<file path="config.mk">
export PLATFORM = ihp-sg13g2
export DESIGN_NAME = rl_pair_scheduler_flat
export DESIGN_NICKNAME = d
export VERILOG_FILES = /design/src/rtl/rl_pair_scheduler_if.sv /design/src/rtl/rl_pair_scheduler.sv /design/src/flat_wrapper.sv
export SDC_FILE = /design/constraint.sdc
export NUM_CORES = 1
export LEC_CHECK = 0
export BUFFER_PORTS_ARGS = -buffer_cell sg13g2_buf_2
export CAP_MARGIN = 20
export CORE_MARGIN = 20
export CORE_UTILIZATION = 45
export DETAILED_ROUTE_END_ITERATION = 8
export GPL_TIMING_DRIVEN = 0
export SETUP_SLACK_MARGIN = 0.05
export SYNTH_ARGS = -nofsm -noshare
export SYNTH_HDL_FRONTEND = slang
export SYNTH_SLANG_ARGS = --single-unit
export TNS_END_PERCENT = 20
</file>
<file path="constraint.sdc">
create_clock -name clk -period 4.8 [get_ports clk]
set_input_delay 0.24 -clock clk [delete_from_list [all_inputs] [get_ports clk]]
set_output_delay 0.24 -clock clk [all_outputs]
set_load 0.05 [all_outputs]
</file>
<file path="src/rtl/rl_pair_scheduler_if.sv">
// Pair bus between the scheduler and the range-limited force evaluation unit,
// plus the reference-load strobe seen by the cell position caches.
interface rl_pair_scheduler_if #(
    parameter int PARTICLE_ID_WIDTH = 7,
    parameter int NUM_FILTER        = 7
);
    logic [PARTICLE_ID_WIDTH-1:0] ref_particle_id;
    logic [PARTICLE_ID_WIDTH-1:0] nb_particle_id;
    logic [NUM_FILTER-1:0]        pair_valid;
    logic                         ref_load;
    logic [NUM_FILTER-1:0]        back_pressure;
    logic                         all_buffer_empty;

    modport master (
        output ref_particle_id,
        output nb_particle_id,
        output pair_valid,
        output ref_load,
        input  back_pressure,
        input  all_buffer_empty
    );

    modport slave (
        input  ref_particle_id,
        input  nb_particle_id,
        input  pair_valid,
        input  ref_load,
        output back_pressure,
        output all_buffer_empty
    );
endinterface

</file>
<file path="src/rtl/rl_pair_scheduler.sv">
// Walks every reference particle of a home cell, sweeps neighbor IDs over all
// filter lanes with per-lane back pressure, and drains the force unit between refs.
module rl_pair_scheduler #(
    parameter int PARTICLE_ID_WIDTH = 7,
    parameter int NUM_FILTER        = 7,
    parameter int DRAIN_MIN         = 4
) (
    input  logic                                  clk,
    input  logic                                  rst,
    input  logic                                  start,
    input  logic [PARTICLE_ID_WIDTH-1:0]          num_ref_particles,
    input  logic [NUM_FILTER*PARTICLE_ID_WIDTH-1:0] nb_count,
    output logic                                  busy,
    output logic                                  done,
    rl_pair_scheduler_if.master                   pair_bus
);
    localparam int W   = PARTICLE_ID_WIDTH;
    localparam int CW  = W + 1;
    localparam int DCW = $clog2(DRAIN_MIN + 1);
    localparam logic [DCW-1:0] DRAIN_LAST = DCW'(DRAIN_MIN - 1);

    typedef enum logic [1:0] {IDLE, LOAD_REF, SWEEP, DRAIN} state_t;

    state_t                state_reg, state_next;
    logic [W-1:0]          ref_id_reg, ref_id_next;
    logic [W-1:0]          nb_id_reg, nb_id_next;
    logic [NUM_FILTER-1:0] pair_valid_reg, pair_valid_next;
    logic                  ref_load_reg, ref_load_next;
    logic                  busy_reg, busy_next;
    logic                  done_reg, done_next;
    logic [W-1:0]          num_ref_reg, num_ref_next;
    logic [NUM_FILTER*W-1:0] nb_count_reg, nb_count_next;
    logic [W-1:0]          max_cnt_reg, max_cnt_next;
    logic [CW-1:0]         counter_reg, counter_next;
    logic [DCW-1:0]        drain_cnt_reg, drain_cnt_next;

    logic [W-1:0]          max_chain [NUM_FILTER+1];
    logic [NUM_FILTER-1:0] lane_hit;

    // Max over the incoming lane counts, folded lane by lane; only used at start.
    assign max_chain[0] = '0;
    generate
        for (genvar gi = 0; gi < NUM_FILTER; gi++) begin : g_lane
            assign max_chain[gi+1] = (nb_count[gi*W +: W] > max_chain[gi]) ?
                                     nb_count[gi*W +: W] : max_chain[gi];
            // Counter is one bit wider so the top ID compares without wrapping.
            assign lane_hit[gi] = (counter_reg <= {1'b0, nb_count_reg[gi*W +: W]});
        end
    endgenerate

    always_ff @(posedge clk or negedge rst) begin
        if (!rst) begin
            state_reg      <= IDLE;
            ref_id_reg     <= '0;
            nb_id_reg      <= '0;
            pair_valid_reg <= '0;
            ref_load_reg   <= 1'b0;
            busy_reg       <= 1'b0;
            done_reg       <= 1'b0;
            num_ref_reg    <= '0;
            nb_count_reg   <= '0;
            max_cnt_reg    <= '0;
            counter_reg    <= '0;
            drain_cnt_reg  <= '0;
        end else begin
            state_reg      <= state_next;
            ref_id_reg     <= ref_id_next;
            nb_id_reg      <= nb_id_next;
            pair_valid_reg <= pair_valid_next;
            ref_load_reg   <= ref_load_next;
            busy_reg       <= busy_next;
            done_reg       <= done_next;
            num_ref_reg    <= num_ref_next;
            nb_count_reg   <= nb_count_next;
            max_cnt_reg    <= max_cnt_next;
            counter_reg    <= counter_next;
            drain_cnt_reg  <= drain_cnt_next;
        end
    end

    always_comb begin
        state_next      = state_reg;
        ref_id_next     = ref_id_reg;
        nb_id_next      = nb_id_reg;
        pair_valid_next = pair_valid_reg;
        ref_load_next   = 1'b0;
        busy_next       = busy_reg;
        done_next       = 1'b0;
        num_ref_next    = num_ref_reg;
        nb_count_next   = nb_count_reg;
        max_cnt_next    = max_cnt_reg;
        counter_next    = counter_reg;
        drain_cnt_next  = drain_cnt_reg;

        case (state_reg)
            IDLE: begin
                if (start) begin
                    num_ref_next  = num_ref_particles;
                    nb_count_next = nb_count;
                    max_cnt_next  = max_chain[NUM_FILTER];
                    if (num_ref_particles == '0) begin
                        done_next = 1'b1;
                    end else begin
                        busy_next     = 1'b1;
                        ref_id_next   = W'(1);
                        ref_load_next = 1'b1;
                        state_next    = LOAD_REF;
                    end
                end
            end
            LOAD_REF: begin
                counter_next   = CW'(1);
                drain_cnt_next = '0;
                state_next     = (max_cnt_reg == '0) ? DRAIN : SWEEP;
            end
            SWEEP: begin
                // Stalled cycles hold the counter so no neighbor is skipped or repeated.
                if (|pair_bus.back_pressure) begin
                    pair_valid_next = '0;
                end else begin
                    nb_id_next      = counter_reg[W-1:0];
                    pair_valid_next = lane_hit;
                    counter_next    = counter_reg + CW'(1);
                    if (counter_reg == {1'b0, max_cnt_reg}) begin
                        state_next = DRAIN;
                    end
                end
            end
            DRAIN: begin
                pair_valid_next = '0;
                if (drain_cnt_reg != DRAIN_LAST) begin
                    drain_cnt_next = drain_cnt_reg + DCW'(1);
                end else if (pair_bus.all_buffer_empty) begin
                    if (ref_id_reg == num_ref_reg) begin
                        done_next  = 1'b1;
                        busy_next  = 1'b0;
                        state_next = IDLE;
                    end else begin
                        ref_id_next   = ref_id_reg + W'(1);
                        ref_load_next = 1'b1;
                        state_next    = LOAD_REF;
                    end
                end
            end
            default: state_next = IDLE;
        endcase
    end

    assign pair_bus.ref_particle_id = ref_id_reg;
    assign pair_bus.nb_particle_id  = nb_id_reg;
    assign pair_bus.pair_valid      = pair_valid_reg;
    assign pair_bus.ref_load        = ref_load_reg;
    assign busy                     = busy_reg;
    assign done                     = done_reg;
endmodule
</file>
<file path="src/flat_wrapper.sv">
// flat-port wrapper written by rule: the top's interface ports become plain ports
module rl_pair_scheduler_flat 
#(
    parameter int PARTICLE_ID_WIDTH = 7,
    parameter int NUM_FILTER        = 7,
    parameter int DRAIN_MIN         = 4
)
  (clk, rst, start, num_ref_particles, nb_count, busy, done, pair_bus_ref_particle_id, pair_bus_nb_particle_id, pair_bus_pair_valid, pair_bus_ref_load, pair_bus_back_pressure, pair_bus_all_buffer_empty);
  rl_pair_scheduler_if #(.PARTICLE_ID_WIDTH(PARTICLE_ID_WIDTH), .NUM_FILTER(NUM_FILTER)) pair_bus_i ();
  input  logic clk;
  input  logic rst;
  input  logic start;
  input  logic [PARTICLE_ID_WIDTH-1:0] num_ref_particles;
  input  logic [NUM_FILTER*PARTICLE_ID_WIDTH-1:0] nb_count;
  output logic busy;
  output logic done;
  output wire logic [$bits(pair_bus_i.ref_particle_id)-1:0] pair_bus_ref_particle_id;
  output wire logic [$bits(pair_bus_i.nb_particle_id)-1:0] pair_bus_nb_particle_id;
  output wire logic [$bits(pair_bus_i.pair_valid)-1:0] pair_bus_pair_valid;
  output wire logic [$bits(pair_bus_i.ref_load)-1:0] pair_bus_ref_load;
  input wire logic [$bits(pair_bus_i.back_pressure)-1:0] pair_bus_back_pressure;
  input wire logic [$bits(pair_bus_i.all_buffer_empty)-1:0] pair_bus_all_buffer_empty;
  assign pair_bus_ref_particle_id = pair_bus_i.ref_particle_id;
  assign pair_bus_nb_particle_id = pair_bus_i.nb_particle_id;
  assign pair_bus_pair_valid = pair_bus_i.pair_valid;
  assign pair_bus_ref_load = pair_bus_i.ref_load;
  assign pair_bus_i.back_pressure = pair_bus_back_pressure;
  assign pair_bus_i.all_buffer_empty = pair_bus_all_buffer_empty;
  rl_pair_scheduler #(.PARTICLE_ID_WIDTH(PARTICLE_ID_WIDTH), .NUM_FILTER(NUM_FILTER), .DRAIN_MIN(DRAIN_MIN)) u_core (.clk(clk), .rst(rst), .start(start), .num_ref_particles(num_ref_particles), .nb_count(nb_count), .busy(busy), .done(done), .pair_bus(pair_bus_i));
endmodule
</file>
<file path="ihp-sg13g2_excerpts/config.mk">
# Excerpt of ihp-sg13g2/config.mk
# The design's config.mk overrides what is set with ?=.
export DONT_USE_CELLS += \
sg13g2_lgcp_1 \
sg13g2_sighold \
sg13g2_slgcp_1 \
sg13g2_dfrbp_2
export IO_PLACER_V ?= Metal2
export IO_PLACER_H ?= Metal3
export MIN_ROUTING_LAYER    ?= Metal2
export MAX_ROUTING_LAYER    ?= Metal5
</file>
<file path="ihp-sg13g2_excerpts/tech.lef">
# Excerpt of ihp-sg13g2/lef/sg13g2_tech.lef
LAYER Metal1
  TYPE ROUTING ;
  DIRECTION HORIZONTAL ;
  PITCH 0.42 ;
  WIDTH 0.16 ;
END Metal1
LAYER Metal2
  TYPE ROUTING ;
  DIRECTION VERTICAL ;
  PITCH 0.48 ;
  WIDTH 0.20 ;
END Metal2
LAYER Metal3
  TYPE ROUTING ;
  DIRECTION HORIZONTAL ;
  PITCH 0.42 ;
  WIDTH 0.20 ;
END Metal3
LAYER Metal4
  TYPE ROUTING ;
  DIRECTION VERTICAL ;
  PITCH 0.48 ;
  WIDTH 0.20 ;
END Metal4
LAYER Metal5
  TYPE ROUTING ;
  DIRECTION HORIZONTAL ;
  PITCH 0.42 ;
  WIDTH 0.20 ;
END Metal5
# Excerpt of ihp-sg13g2/lef/sg13g2_stdcell.lef
SITE CoreSite
  CLASS CORE ;
  SIZE 0.48 BY 3.78 ;
END CoreSite
</file>
<file path="ihp-sg13g2_excerpts/setRC.tcl">
# Excerpt of ihp-sg13g2/setRC.tcl
# Resistance in kohm and capacitance in pF, per um of wire. Final timing uses extracted values instead.
set_layer_rc -layer Metal2 -resistance 2.53519E-03 -capacitance 1.69121E-04
set_layer_rc -layer Metal3 -resistance 1.54329E-03 -capacitance 1.82832E-04
set_layer_rc -layer Metal4 -resistance 6.31424E-04 -capacitance 1.66454E-04
set_layer_rc -layer Metal5 -resistance 6.84051E-04 -capacitance 8.57431E-05
set_wire_rc -signal -resistance 2.07259E-03 -capacitance 1.73072E-04
set_wire_rc -clock -resistance 2.48603E-03 -capacitance 1.44812E-04
</file>
<file path="ihp-sg13g2_excerpts/cells.lib">
/* Excerpt of the cell library that the flow read, with its values unchanged. Cells: for some kinds
   of gate, the type with the most total area after synthesis (run 1). Some cells of the worst setup
   path after synthesis (run 1) are included. Some of that path's arcs have their delay table, in
   full. Where several tables fit an arc's edges, the slowest sets its delay; tables that set no
   delay on this path are left out. Other cells, attributes and tables are omitted. */
/* ihp-sg13g2/lib/sg13g2_stdcell_typ_1p20V_25C.lib */
library (sg13g2_stdcell_typ_1p20V_25C) {
  delay_model : table_lookup;
  capacitive_load_unit (1,pf);
  leakage_power_unit : "1pW";
  time_unit : "1ns";
  voltage_unit : "1V";
  input_threshold_pct_fall : 50;
  input_threshold_pct_rise : 50;
  nom_temperature : 25;
  nom_voltage : 1.2;
  output_threshold_pct_fall : 50;
  output_threshold_pct_rise : 50;
  slew_lower_threshold_pct_fall : 20;
  slew_lower_threshold_pct_rise : 20;
  slew_upper_threshold_pct_fall : 80;
  slew_upper_threshold_pct_rise : 80;
  operating_conditions (sg13g2_stdcell_typ_1p20V_25C) {
    process : 1;
    temperature : 25;
    voltage : 1.2;
  }
  lu_table_template (TIMING_DELAY_7x7ds1) {
    variable_1 : input_net_transition;
    variable_2 : total_output_net_capacitance;
  }
  cell (sg13g2_a221oi_1) {
    area : 14.5152;
    cell_leakage_power : 157.856;
    pin (Y) {
      direction : "output";
      function : "!((A1*A2)+(B1*B2)+C1)";
      timing () {
        related_pin : "C1";
        timing_sense : negative_unate;
        timing_type : combinational;
        when : "(!A1 * !A2 * B1 * !B2)";
        cell_rise (TIMING_DELAY_7x7ds1) {
          index_1 ("0.0186, 0.0966, 0.174, 0.3294, 0.6408, 1.263, 2.5074");
          index_2 ("0.001, 0.0234, 0.039, 0.0648, 0.108, 0.18, 0.3");
          values ( \
            "0.0608354, 0.227885, 0.341697, 0.529318, 0.843513, 1.36626, 2.23792", \
            "0.0892334, 0.26018, 0.37449, 0.563122, 0.87719, 1.40026, 2.27207", \
            "0.109292, 0.292247, 0.406441, 0.594483, 0.909389, 1.43285, 2.30499", \
            "0.137198, 0.353747, 0.473468, 0.66322, 0.977477, 1.50082, 2.3732", \
            "0.175883, 0.451569, 0.591102, 0.796462, 1.11776, 1.64131, 2.51338", \
            "0.228116, 0.588272, 0.763505, 1.01112, 1.37087, 1.91693, 2.78838", \
            "0.29925, 0.771963, 1.00366, 1.3207, 1.76815, 2.39893, 3.33436" \
          );
        }
      }
    }
    pin (A1) {
      direction : "input";
      capacitance : 0.00296655;
    }
    pin (A2) {
      direction : "input";
      capacitance : 0.00300247;
    }
    pin (B1) {
      direction : "input";
      capacitance : 0.00292453;
    }
    pin (B2) {
      direction : "input";
      capacitance : 0.00302059;
    }
    pin (C1) {
      direction : "input";
      capacitance : 0.0028559;
    }
  }
  cell (sg13g2_dfrbpq_1) {
    area : 48.9888;
    cell_leakage_power : 510.516;
    pin (Q) {
      direction : "output";
      function : "IQ";
    }
    pin (CLK) {
      direction : "input";
      capacitance : 0.00276968;
    }
    pin (D) {
      direction : "input";
      capacitance : 0.00141962;
    }
    pin (RESET_B) {
      direction : "input";
      capacitance : 0.00508666;
    }
    ff (IQ,IQN) {
      clear : "RESET_B'";
      clocked_on : "CLK";
      next_state : "D";
    }
  }
  cell (sg13g2_nand3_1) {
    area : 9.072;
    pin (Y) {
      direction : "output";
      function : "!(A*B*C)";
      timing () {
        related_pin : "B";
        timing_sense : negative_unate;
        timing_type : combinational;
        cell_fall (TIMING_DELAY_7x7ds1) {
          index_1 ("0.0186, 0.0966, 0.174, 0.3294, 0.6408, 1.263, 2.5074");
          index_2 ("0.001, 0.0234, 0.039, 0.0648, 0.108, 0.18, 0.3");
          values ( \
            "0.0533148, 0.188643, 0.281644, 0.435409, 0.692412, 1.12095, 1.83511", \
            "0.0793009, 0.223065, 0.316535, 0.470481, 0.727995, 1.15692, 1.87092", \
            "0.0964369, 0.254611, 0.349713, 0.504202, 0.761771, 1.19054, 1.9057", \
            "0.119542, 0.308527, 0.411013, 0.569884, 0.82877, 1.25777, 1.97299", \
            "0.151558, 0.395689, 0.514605, 0.689952, 0.960926, 1.39386, 2.10871", \
            "0.19783, 0.52577, 0.675432, 0.886294, 1.19177, 1.65365, 2.38264", \
            "0.268195, 0.709684, 0.911292, 1.18024, 1.55747, 2.09096, 2.88425" \
          );
        }
      }
    }
    pin (A) {
      direction : "input";
      capacitance : 0.00287977;
    }
    pin (B) {
      direction : "input";
      capacitance : 0.00300949;
    }
    pin (C) {
      direction : "input";
      capacitance : 0.00297917;
    }
  }
  cell (sg13g2_o21ai_1) {
    area : 9.072;
    cell_leakage_power : 126.64;
    pin (Y) {
      direction : "output";
      function : "!((A1+A2)*B1)";
    }
    pin (A1) {
      direction : "input";
      capacitance : 0.00337155;
    }
    pin (A2) {
      direction : "input";
      capacitance : 0.0033406;
    }
    pin (B1) {
      direction : "input";
      capacitance : 0.00320963;
    }
  }
}
</file>
== Use of the excerpt's cells after synthesis (run 1) ==
Instances and area
  dfrbpq_1: count 100, area 4898.9 um2
  o21ai_1: count 88, area 798.3 um2
  a221oi_1: count 54, area 783.8 um2
  nand3_1: count 32, area 290.3 um2
  other types (32): count 669, area 6295.5 um2
  total: count 943, area 13066.9 um2

== Cell delays on the worst setup path before layout (run 1) ==
No wires, ideal clock.
Start of the path
  path type: input-to-reg
  arrival at the input port: 0.2400 ns
Arcs
  buf_8: arc A->X, transitions fall->fall, slew at the input 0.0000 ns, load 0.0217 pF, arc delay 0.0614 ns, arrival at the output 0.3014 ns
  nor2b_1: arc B_N->Y, transitions fall->fall, slew at the input 0.0231 ns, load 0.0061 pF, arc delay 0.0731 ns, arrival at the output 0.3745 ns
  a221oi_1: arc C1->Y, transitions fall->rise, slew at the input 0.0329 ns, load 0.0112 pF, arc delay 0.1427 ns, arrival at the output 0.5172 ns
  and2_1: arc A->X, transitions rise->rise, slew at the input 0.2076 ns, load 0.0027 pF, arc delay 0.1314 ns, arrival at the output 0.6485 ns
  buf_2: arc A->X, transitions rise->rise, slew at the input 0.0320 ns, load 0.0208 pF, arc delay 0.0929 ns, arrival at the output 0.7414 ns
  a221oi_1: arc B1->Y, transitions rise->fall, slew at the input 0.0538 ns, load 0.0025 pF, arc delay 0.0664 ns, arrival at the output 0.8078 ns
  or4_1: arc B->X, transitions fall->fall, slew at the input 0.0670 ns, load 0.0026 pF, arc delay 0.2039 ns, arrival at the output 1.0117 ns
  buf_2: arc A->X, transitions fall->fall, slew at the input 0.0408 ns, load 0.0144 pF, arc delay 0.0894 ns, arrival at the output 1.1012 ns
  or2_1: arc B->X, transitions fall->fall, slew at the input 0.0357 ns, load 0.0030 pF, arc delay 0.0988 ns, arrival at the output 1.2000 ns
  a221oi_1: arc A1->Y, transitions fall->rise, slew at the input 0.0282 ns, load 0.0027 pF, arc delay 0.1252 ns, arrival at the output 1.3252 ns
  buf_2: arc A->X, transitions rise->rise, slew at the input 0.1054 ns, load 0.0204 pF, arc delay 0.1265 ns, arrival at the output 1.4516 ns
  mux2_1: arc S->X, transitions rise->fall, slew at the input 0.0553 ns, load 0.0036 pF, arc delay 0.1618 ns, arrival at the output 1.6135 ns
  [5 not listed]
  nor3_1: arc B->Y, transitions fall->rise, slew at the input 0.0314 ns, load 0.0093 pF, arc delay 0.1491 ns, arrival at the output 2.3297 ns
  a21oi_1: arc A2->Y, transitions rise->fall, slew at the input 0.1570 ns, load 0.0056 pF, arc delay 0.1106 ns, arrival at the output 2.4403 ns
  or4_1: arc A->X, transitions fall->fall, slew at the input 0.0680 ns, load 0.0092 pF, arc delay 0.2345 ns, arrival at the output 2.6748 ns
  a21oi_2: arc A1->Y, transitions fall->rise, slew at the input 0.0617 ns, load 0.0054 pF, arc delay 0.0699 ns, arrival at the output 2.7447 ns
  nor2b_1: arc B_N->Y, transitions rise->rise, slew at the input 0.0523 ns, load 0.0062 pF, arc delay 0.1168 ns, arrival at the output 2.8615 ns
  nand2_1: arc B->Y, transitions rise->fall, slew at the input 0.0728 ns, load 0.0136 pF, arc delay 0.1096 ns, arrival at the output 2.9711 ns
  a221oi_1: arc B2->Y, transitions fall->rise, slew at the input 0.0981 ns, load 0.0089 pF, arc delay 0.2078 ns, arrival at the output 3.1789 ns
  a221oi_1: arc B1->Y, transitions rise->fall, slew at the input 0.1818 ns, load 0.0033 pF, arc delay 0.1114 ns, arrival at the output 3.2903 ns
  o21ai_1: arc A1->Y, transitions fall->rise, slew at the input 0.0878 ns, load 0.0039 pF, arc delay 0.1126 ns, arrival at the output 3.4029 ns
  buf_4: arc A->X, transitions rise->rise, slew at the input 0.0839 ns, load 0.0292 pF, arc delay 0.1292 ns, arrival at the output 3.5320 ns
  a21o_1: arc A1->X, transitions rise->rise, slew at the input 0.0481 ns, load 0.0031 pF, arc delay 0.1010 ns, arrival at the output 3.6331 ns
  nand3_1: arc B->Y, transitions rise->fall, slew at the input 0.0295 ns, load 0.0014 pF, arc delay 0.0596 ns, arrival at the output 3.6926 ns
At the end point
  arrival time: 3.6926 ns
  data required time: 4.6736 ns
  setup slack: 0.9810 ns

==> out/qor.csv, run 1 <==
stage;metric;value;unit
placed_design;Placer Congestion;0.510;
placed_design;placed cell area;14100;um2
setup_path;Buffers & Inverters on Critical Path;15;
cells_and_area;Final Cell Area;14900;um2
clocking;clk root buf;buf_8;
synth;Synth Instances;943;
cells_and_area;commonest non-fill, non-tap cells in the layout;buf_1 (112), nand2_1 (103), dfrbpq_1 (100);
routing;WL final;31.4;mm
setup_path;worst r2r src;u_core.state_reg[1];
setup_path;Critical Path Most Common Cell;buf_2;
clocking;number of H-tree levels;4;
min_path;hold depth;3;
placed_design;dpl cells;1065;
floorplanning;# IOs;91;
floorplanning;die area;44300;um2
floorplanning;Starting Density;46.2;%
setup_path;worst r2r dst;u_core.pair_bus.ref_particle_id[6];
routing;Final ANT Viol Nets;0;
pwr;P_sw;895;uW
routing;drt wl/cell;28.5;um
cells_and_area;sequential cell area;4900;um2
synth;synthesized area;13100;um2
setup_path;Reg2Reg Depth;15;
clocking;Clock Path Buffers;2;
cells_and_area;antenna diode count;0;
synth;Top FF cell, synth;dfrbpq_1;
timing;RSZ-0062 raised after global routing;false;
timing;period utilization;94.2;%
grt;first-pass GRT wire length;48.7;mm
synth;Yosys Warn Count;1;
job;Max Cap Viol;0;
synth;Seq/Total Area, Yosys;37.5;%
routing;DR iter-0 viols;499;
pwr;Clk network pwr share;22.7;%
placed_design;hpwl dp;25.3;mm
setup_path;cell family with most CP delay;buffers and inverters;
min_path;Hold Path Class;in -> reg;
setup_path;slowest stage delay, CP;0.25;ns
cells_and_area;fill count;1708;
timing;final-report hold violation count;0;
clocking;CTS tree;done;
clocking;Hold Buf Count CTS;0;
cells_and_area;most common cell after layout, fill and taps aside;buf_1;
run_status;failing checks;fanout limit;
synth;Syn Area/Cell;13.9;um2
pwr;total power draw;3330;uW
min_path;WHS Endpoint;u_core.nb_count_reg[6];
cells_and_area;Finished Layout Cells;1100;
floorplanning;core area;28300;um2
timing;Slew @ Worst Pin;0.338;ns
grt;Overflow after GRT;0;
cells_and_area;Area growth syn-to-layout;14.4;%
timing;max-fanout violation count;1;
grt;initial antenna violation count;0;
setup_path;R2R setup slack;2.82;ns
timing;Slew Viols, Final;0;
floorplanning;Tap Count;0;
synth;largest area contributor in the netlist;dfrbpq_1;
setup_path;crit path kind;in -> reg;
run_status;run status;finished, violations left;
clocking;clock-pin slew of the registers on the worst-case setup and hold paths;0.03;ns
grt;largest net degree at the start of global routing;17;
pwr;VDD IR max;2.47;mV
setup_path;Crit-path slowest cell;a221oi_1;
routing;via count;7086;
timing;Final Skew;0.00697;ns
floorplanning;die span in x;210;um
placed_design;Buffers on Ports;62;
timing;Hold WS;0.118;ns
cells_and_area;share of cells above drive strength 1;11.3;%
setup_path;Critical Path AT;4.69;ns
floorplanning;die height;210;um
clocking;Worst-Skew Late Latency;0.30;ns
clocking;CTS buffer count;17;
timing;Max Freq;221;MHz
pwr;Lkg Pwr;0.897;uW
grt;vias in the first global route;7297;
setup_path;startpoint types;primary input;
synth;ranking of synthesized cells by area;dfrbpq_1 (37%), o21ai_1 (6.1%), a221oi_1 (6.0%), nand2_1 (5.8%), nor2_1 (5.4%);
pwr;PD cells;223;nW/um2
routing;DRC viols;0;
cells_and_area;area of the multi-input gates;7110;um2
pwr;Sequential Power Share;49.5;%
synth;area share of the largest cell type after synthesis;37.5;%
pwr;Pint;2430;uW
cells_and_area;max FFs per register;49;
timing;final worst path period need;4.52;ns
routing;DR pass1 iterations;4;
timing;Slew headroom;86.5;%
clocking;clock sinks;100;
routing;vias per cell;6.44;
timing;fin worst setup slack;0.278;ns
synth;net count after synthesis;1010;
synth;post-synthesis register bit count;100;
timing;setup violators final;0;
placed_design;Place WS;-0.251;ns
pwr;Sw Share;26.9;%
cells_and_area;fin nets;1157;
grt;GRT Overall Usage;9.45;%
floorplanning;row cnt;44;
min_path;Hold Crit Start;nb_count[6];
synth;Cell variety after synth;36;
setup_path;WP data required;4.97;ns
pwr;Logic pwr share;27.7;%
setup_path;Setup crit end kind;flip-flop;
setup_path;CP max FO;8;
[synthesized netlist by cell type, types with 13 or more instances]
cell type and number:
nor3_1 26, a21o_1 28, nand2b_1 36, a21oi_1 56, buf_1 55, mux2_1 35, nand2_1 104, a221oi_1 54
o21ai_1 88, inv_1 64, nor4_1 21, xnor2_1 17, dfrbpq_1 100, and2_1 17, nand3_1 32, nor2b_1 13
nor2_1 97
[worst max path at each step]
| stage | cells past startpoint | from | slack, ns | to |
|---|---|---|---|---|
| 6_report | 37 | nb_count[12] | 0.28 | u_core.max_cnt_reg[1] |
| 5_1_grt | 37 | nb_count[12] | 0.03 | u_core.max_cnt_reg[1] |
| 4_1_cts | 34 | nb_count[12] | 0.1 | u_core.max_cnt_reg[1] |
| 3_5_place_dp | 34 | nb_count[12] | -0.25 | u_core.max_cnt_reg[4] |
| 3_3_place_gp | 29 | nb_count[5] | 0.38 | u_core.max_cnt_reg[0] |
| 2_1_floorplan | 29 | nb_count[13] | 0.98 | u_core.max_cnt_reg[4] |
[per-layer routing]
metal   routed length, um  GRT usage (%)  vias to the layer above  part of all wire [%]
Metal1                  -              -                     3670                     -
Metal2              15400           22.1                     3241                    49
Metal3              15000           16.1                      173                    48
Metal4                971          0.209                        2                   3.1
Metal5                  8              0                        -                 0.026
[cells by family (layout without fill, tap and decap cells)]
group | after synthesis | count (layout) | synth area share, %
AOI/OAI and AO/OA | 242 | 242 | 20.2
DFF | 100 | 100 | 37.5
buffers and inverters | 142 | 299 | 8.12
and+or+nand+nor | 393 | 393 | 25.8
xor gates and xnor gates | 29 | 29 | 3.22
muxes | 37 | 37 | 5.17
[tightest hold or removal path, cell delays in order]
cell	delay [ns]
buf_8	0.06
nand2_1	0.04
o21ai_1	0.04
[per-stage QoR]
stage          utilization, %  setup TNS [ns]
3_5_place_dp             49.8           -1.19
6_report                 52.9               0
2_1_floorplan               -               0
4_1_cts                  52.7               0
5_1_grt                  52.9               0
3_3_place_gp             48.2               0
[cell type report]
class / instances / share of cell area (%)
plain buffers: 76 / 4.67
clock buffers: 17 / 5.01
clock inverters: 12 / 0.437
inverters: 66 / 2.43
multi-input cells: 701 / 47.6
flip-flops and latches: 100 / 32.8
repair buffers: 128 / 7.08
[repair_timing]
item                       in CTS  in global routing
setup endpoints to repair       2                  5
pin swaps                       1                  7
setup buffers                   1                  5
gates resized for setup         0                 10
[power groups by stage]
stage	clock (uW)	sequential, uW	combinational, uW
global placement	0	1660	862
CTS	764	1650	903
global route	797	1670	1030
finish	757	1650	923
detailed placement	0	1660	897
floorplan	0	1670	639
Power figures use the tool's default switching activity.
==> run 2: changes to the inputs <==
Settings changed: CTS_BUF_LIST set to sg13g2_buf_4 sg13g2_buf_8.
==> run 2 against run 1 <==
  * The run still ends with fanout limit unresolved
  * Sequential power about the same
  * Fmax about the same
  * Design area decreased by 2.3%
  * Clock skew shrank 0.0019 ns
  * Combinational power about the same
  * Wire length down 0.42%
  * Flip-flop and latch count stayed put
==> out/qor.csv, run 2 (synthesis results as in run 1) <==
stage;metric;value;unit;change
pwr;Clk network pwr share;15.7;%;-7.0 points
grt;Metal4 Use GR;0.229;%;+0.020 points
setup_path;CP max FO;8;;unchanged
routing;DR pass1 iterations;4;;unchanged
setup_path;Buffers & Inverters on Critical Path;14;;-1
placed_design;placed cell area;14100;um2;unchanged
timing;Max Freq;221;MHz;about the same
run_status;failing checks;fanout limit;;
pwr;Lkg Pwr;0.907;uW;+1.1%
setup_path;WP data required;4.91;ns;-0.06 ns
clocking;clock sinks;100;;unchanged
placed_design;Placer Congestion;0.510;;unchanged
cells_and_area;share of cells above drive strength 1;11.5;%;+0.18 points
routing;Final ANT Viol Nets;0;;unchanged
cells_and_area;commonest non-fill, non-tap cells in the layout;buf_1 (110), nand2_1 (103), dfrbpq_1 (100);;
setup_path;Critical Path Most Common Cell;buf_2;;
clocking;Clock Path Buffers;2;;unchanged
placed_design;Buffers on Ports;62;;unchanged
grt;vias in the first global route;7308;;+0.15%
setup_path;slowest stage delay, CP;0.25;ns;about the same
timing;Slew Viols, Final;0;;unchanged
grt;GRT Overall Usage;9.41;%;-0.039 points
setup_path;cell family with most CP delay;buffers and inverters;;
floorplanning;Tap Count;0;;unchanged
routing;drt wl/cell;28.4;um;-0.42%
cells_and_area;antenna diode count;0;;unchanged
timing;setup violators final;0;;unchanged
timing;period utilization;94.3;%;about the same
pwr;P_sw;850;uW;-5.0%
placed_design;hpwl dp;25.3;mm;unchanged
cells_and_area;Area growth syn-to-layout;11.7;%;
timing;final-report hold violation count;0;;unchanged
grt;first-pass GRT wire length;48.6;mm;-0.24%
routing;DRC viols;0;;unchanged
placed_design;Place WS;-0.251;ns;unchanged
routing;via count;7137;;+0.72%
routing;DR iter-0 viols;476;;-4.6%
routing;vias per cell;6.49;;+0.72%
cells_and_area;fill count;1740;;+1.9%
floorplanning;core area;28300;um2;unchanged
min_path;Hold Path Class;in -> reg;;
grt;global route hottest layer;Metal2;;
cells_and_area;Final Cell Area;14600;um2;-2.3%
setup_path;Setup crit end kind;flip-flop;;
pwr;Logic pwr share;30.3;%;+2.6 points
clocking;number of H-tree levels;4;;unchanged
timing;Slew headroom;86.8;%;+0.23 points
clocking;CTS tree;done;;
floorplanning;Starting Density;46.2;%;unchanged
clocking;Hold Buf Count CTS;0;;unchanged
grt;routing usage on Metal2;21.8;%;-0.33 points
setup_path;Crit-path slowest cell;or4_1;;
floorplanning;die span in x;210;um;unchanged
pwr;Sequential Power Share;54.1;%;+4.6 points
grt;initial antenna violation count;0;;unchanged
timing;Slew @ Worst Pin;0.332;ns;-0.00583 ns
clocking;clock-pin slew of the registers on the worst-case setup and hold paths;0.03;ns;about the same
floorplanning;die area;44300;um2;unchanged
setup_path;Critical Path AT;4.63;ns;-0.06 ns
cells_and_area;max FFs per register;49;;unchanged
timing;Final Skew;0.00503;ns;-0.00194 ns
pwr;Pint;2190;uW;-9.9%
timing;max-fanout violation count;1;;unchanged
clocking;CTS buffer count;17;;unchanged
run_status;run status;finished, violations left;;
timing;final worst path period need;4.53;ns;+0.00342 ns
pwr;Sw Share;27.9;%;+1.1 points
cells_and_area;fin nets;1157;;unchanged
cells_and_area;most common cell after layout, fill and taps aside;buf_1;;
floorplanning;# IOs;91;;unchanged
cells_and_area;Core Util, Final;51.7;%;-1.2 points
timing;Fin Setup TNS;0;ns;unchanged
clocking;clk root buf;buf_8;;
clocking;Worst-Skew Late Latency;0.23;ns;-0.07 ns
setup_path;crit path kind;in -> reg;;
timing;fin worst setup slack;0.275;ns;-0.00342 ns
routing;WL final;31.2;mm;-0.42%
floorplanning;die height;210;um;unchanged
job;Max Cap Viol;0;;unchanged
grt;largest net degree at the start of global routing;17;;unchanged
pwr;VDD IR max;2.05;mV;-17%
timing;RSZ-0062 raised after global routing;false;;
floorplanning;row cnt;44;;unchanged
setup_path;startpoint types;primary input;;
pwr;PD cells;208;nW/um2;-6.4%
grt;Overflow after GRT;0;;unchanged
grt;GRT Metal3 Usage;16.2;%;+0.10 points
[run 2: power groups by stage]
stage               Clock [uW]  Sequential (uW)  Combinational (uW)
floorplan                    0             1670                 639
global placement             0             1660                 862
detailed placement           0             1660                 897
CTS                        481             1650                 904
global route               511             1670                1030
finish                     476             1650                 921
[run 2: cell type report]
class                           instances  area, um2  share of cell area (%)
Multi-Input combinational cell        701       7110                    48.7
Sequential cell                       100       4900                    33.5
Timing Repair Buffer                  128       1060                    7.27
Buffer                                 76        699                    4.78
Clock buffer                           17        401                    2.75
Inverter                               66        363                    2.49
Clock inverter                         12       65.3                   0.447
[run 2: routing by layer]
| metal | share of wire, % | routed length, um | vias up |
|---|---|---|---|
| Metal1 | - | - | 3674 |
| Metal2 | 48 | 15100 | 3286 |
| Metal3 | 48 | 15000 | 175 |
| Metal4 | 3.6 | 1130 | 2 |
| Metal5 | 0.022 | 7 | - |
[run 2: what timing repair did]
| item | in CTS | in global routing |
|---|---|---|
| resized for setup | 0 | 12 |
| setup buffers | 2 | 4 |
| pin swaps | 2 | 6 |
| setup endpoints to repair | 5 | 5 |
[run 2: stage by stage]
stage	std cells	power (uW)	hold WS, ns
2_1_floorplan	943	2300	0.260
3_5_place_dp	1065	2560	0.278
3_3_place_gp	1005	2520	0.273
6_report	1100	3040	0.183
5_1_grt	1100	3210	0.178
4_1_cts	1096	3030	0.173
[run 2: worst register-to-register path: stages, from the launching register on]
cell      delay (ns)
dfrbpq_1        0.17
buf_1           0.10
nor2_1          0.13
and2_1          0.12
buf_1           0.13
and2_1          0.11
buf_1           0.15
nor2_1          0.06
a21oi_1         0.11
and2_1          0.11
buf_1           0.10
nand3_1         0.13
nor2_1          0.14
nand3_1         0.12
xor2_1          0.12
nor2_1          0.05
[run 2: final timing paths]
check,slack (ns),end,from,cells after the start
max in group asynchronous,3.65,u_core.counter_reg[4],rst,5
worst min register to register,0.28,u_core.pair_bus.nb_particle_id[1],u_core.pair_bus.nb_particle_id[1],2
worst min-delay path,0.18,u_core.nb_count_reg[6],nb_count[6],3
min in group asynchronous,0.40,u_core.pair_bus.pair_valid[5],rst,2
worst max-delay path,0.27,u_core.max_cnt_reg[1],nb_count[12],36
worst max register to register,2.83,u_core.pair_bus.ref_particle_id[6],u_core.state_reg[1],15
==> run 3: changes to the inputs <==
Settings changed: GPL_TIMING_DRIVEN 0 to not set.
==> run 3 against run 2 <==
  * Register-to-register slack improved by 0.14 ns
  * Global-route usage down 0.85 points
  * Hold slack improved by 0.022 ns
  * Die area unchanged
  * Clock power barely moved
  * Total power shrank 1.9%
  * The run still ends with fanout limit unresolved
==> out/qor.csv, run 3 (synthesis results as in run 1) <==
stage;metric;value;unit;change
clocking;# Post-CTS Setup Buffers;0;;-2
cells_and_area;commonest non-fill, non-tap cells in the layout;nand2_1 (104), dfrbpq_1 (100), nor2_1 (97);;
setup_path;Setup crit end kind;flip-flop;;
cells_and_area;Final Cell Area;14200;um2;-2.8%
routing;Final ANT Viol Nets;0;;unchanged
grt;vias in the first global route;6944;;-5.0%
floorplanning;row cnt;44;;unchanged
timing;setup violators final;0;;unchanged
setup_path;CP max FO;8;;unchanged
pwr;Sw Share;27.6;%;-0.36 points
floorplanning;die span in x;210;um;unchanged
placed_design;hpwl dp;22.9;mm;-9.3%
routing;via count;6846;;-4.1%
clocking;CTS tree;done;;
timing;Slew @ Worst Pin;0.446;ns;+0.114 ns
clocking;Hold Buf Count CTS;0;;unchanged
cells_and_area;Area growth syn-to-layout;8.62;%;
pwr;Lkg Pwr;0.930;uW;+2.5%
grt;GRT Overall Usage;8.57;%;-0.85 points
setup_path;Critical Path AT;4.37;ns;-0.26 ns
clocking;Resized cells post-CTS;0;;unchanged
run_status;failing checks;fanout limit;;
timing;RSZ-0062 raised after global routing;false;;
grt;largest net degree at the start of global routing;17;;unchanged
clocking;number of H-tree levels;4;;unchanged
placed_design;Buffers on Ports;90;;+45%
grt;initial antenna violation count;0;;unchanged
cells_and_area;most common cell after layout, fill and taps aside;nand2_1;;
cells_and_area;Core Util, Final;50.2;%;-1.4 points
timing;max-fanout violation count;1;;unchanged
pwr;VDD IR max;4.84;mV;+140%
cells_and_area;fin nets;1117;;-3.5%
setup_path;WP data required;4.91;ns;about the same
timing;Final Skew;0.00650;ns;+0.00147 ns
floorplanning;die area;44300;um2;unchanged
floorplanning;Starting Density;46.2;%;unchanged
timing;Slew headroom;82.2;%;-4.5 points
timing;Max Freq;234;MHz;+6.1%
clocking;clock-pin slew of the registers on the worst-case setup and hold paths;0.03;ns;about the same
floorplanning;core area;28300;um2;unchanged
timing;final-report hold violation count;0;;unchanged
pwr;Pint;2160;uW;-1.4%
cells_and_area;sequential cell area;4900;um2;unchanged
setup_path;R2R setup slack;2.97;ns;+0.14 ns
clocking;clock sinks;100;;unchanged
timing;period utilization;88.9;%;-5.4 points
routing;Metal2 WL;14.1;mm;-6.9%
routing;DR WL Metal3;13.7;mm;-8.9%
run_status;run status;finished, violations left;;
grt;Overflow after GRT;0;;unchanged
cells_and_area;max FFs per register;49;;unchanged
clocking;CTS buffer count;17;;unchanged
pwr;P_sw;823;uW;-3.2%
floorplanning;Tap Count;0;;unchanged
clocking;Worst-Skew Late Latency;0.24;ns;about the same
routing;drt wl/cell;26.8;um;-5.5%
cells_and_area;antenna diode count;0;;unchanged
pwr;Sequential Power Share;55.5;%;+1.4 points
clocking;Clock Path Buffers;2;;unchanged
routing;DRC viols;0;;unchanged
pwr;Clk network pwr share;15.9;%;+0.2 points
setup_path;Reg2Reg Depth;12;;-3
placed_design;Placer Congestion;0.511;;+0.27%
setup_path;startpoint types;primary input;;
setup_path;crit path kind;in -> reg;;
routing;routed wl Metal4;730;um;-35%
placed_design;placed cell area;13700;um2;-2.7%
grt;first-pass GRT wire length;44.8;mm;-7.8%
routing;vias per cell;6.46;;-0.46%
cells_and_area;fill count;1736;;-0.23%
routing;DR iter-0 viols;357;;-25%
min_path;Hold Path Class;in -> reg;;
timing;final worst path period need;4.26;ns;-0.261 ns
min_path;hold depth;3;;unchanged
cells_and_area;share of cells above drive strength 1;11.6;%;+0.15 points
pwr;PD cells;210;nW/um2;+0.92%
routing;DR pass1 iterations;4;;unchanged
floorplanning;# IOs;91;;unchanged
cells_and_area;area of the multi-input gates;7110;um2;-0.10%
pwr;Logic pwr share;28.6;%;-1.7 points
routing;WL final;28.4;mm;-8.9%
timing;Fin Setup TNS;0;ns;unchanged
floorplanning;die height;210;um;unchanged
job;Max Cap Viol;0;;unchanged
clocking;clk root buf;buf_8;;
timing;Slew Viols, Final;0;;unchanged
run 3: cell count changes in the layout (fill, tap and decap cells not counted):
cell,delta
buf_1,-39
buf_2,+9
buf_8,-6
buf_4,-4
nand2_1,+1
nand2_2,-1
nor2_1,+1
nor2_2,-1
run 3: stage by stage:
step	cells	total power [uW]	hold WS [ns]	worst slack, ns
after floorplan	943	2300	0.260	0.981
after global placement	1025	2500	0.273	0.254
after detailed placement	1025	2510	0.278	0.101
after CTS	1054	2990	0.185	0.302
after global routing	1060	3150	0.179	0.136
final	1060	2990	0.205	0.535
run 3: power by group through the flow:
stage / Combinational [uW] / Sequential, uW / Clock (uW)
6_report: 854 / 1660 / 476
5_1_grt: 957 / 1680 / 513
4_1_cts: 845 / 1660 / 484
3_5_place_dp: 839 / 1670 / 0
3_3_place_gp: 833 / 1670 / 0
2_1_floorplan: 639 / 1670 / 0
run 3: final cells by class:
| cell class | count | area share [%] |
|---|---|---|
| inverter | 66 | 2.56 |
| multi-input combinational | 701 | 50.1 |
| timing repair buffer | 164 | 9.57 |
| clock buffer | 17 | 2.82 |
| clock inverter | 12 | 0.460 |
| sequential | 100 | 34.5 |
run 3: critical path: stages:
cell and delay [ns]:
buf_2 0.10, nor2b_1 0.15, o21ai_1 0.17, a21oi_2 0.20, buf_1 0.14, nor2_2 0.08, a221oi_1 0.23, nor2_1 0.08
a221oi_1 0.15, buf_2 0.14, mux2_1 0.18, a21oi_1 0.09, a22oi_1 0.17, buf_1 0.20, a21oi_1 0.13, nor3_1 0.22
a21oi_1 0.14, or4_1 0.26, a21oi_2 0.08, nor2b_1 0.13, nand2_1 0.13, a221oi_1 0.25, a221oi_1 0.13, o21ai_1 0.18
buf_1 0.19, a21o_1 0.14, nand3_1 0.08
run 3: worst paths after layout:
kind | start | to
worst max-delay path | nb_count[13] | u_core.max_cnt_reg[2]
worst min-delay path | nb_count[27] | u_core.nb_count_reg[27]
worst max register to register | u_core.state_reg[0] | u_core.pair_bus.ref_particle_id[6]
worst min register to register | u_core.nb_count_reg[0] | u_core.nb_count_reg[0]
max in group asynchronous | rst | u_core.nb_count_reg[43]
min in group asynchronous | rst | u_core.pair_bus.ref_particle_id[1]
run 3: per-layer routing:
metal	up-vias	track usage, %	share of wire, %
Metal3	160	14.8	48
Metal4	0	0.0298	2.6
Metal1	3583	-	-
Metal5	-	0	0
Metal2	3103	20.0	49
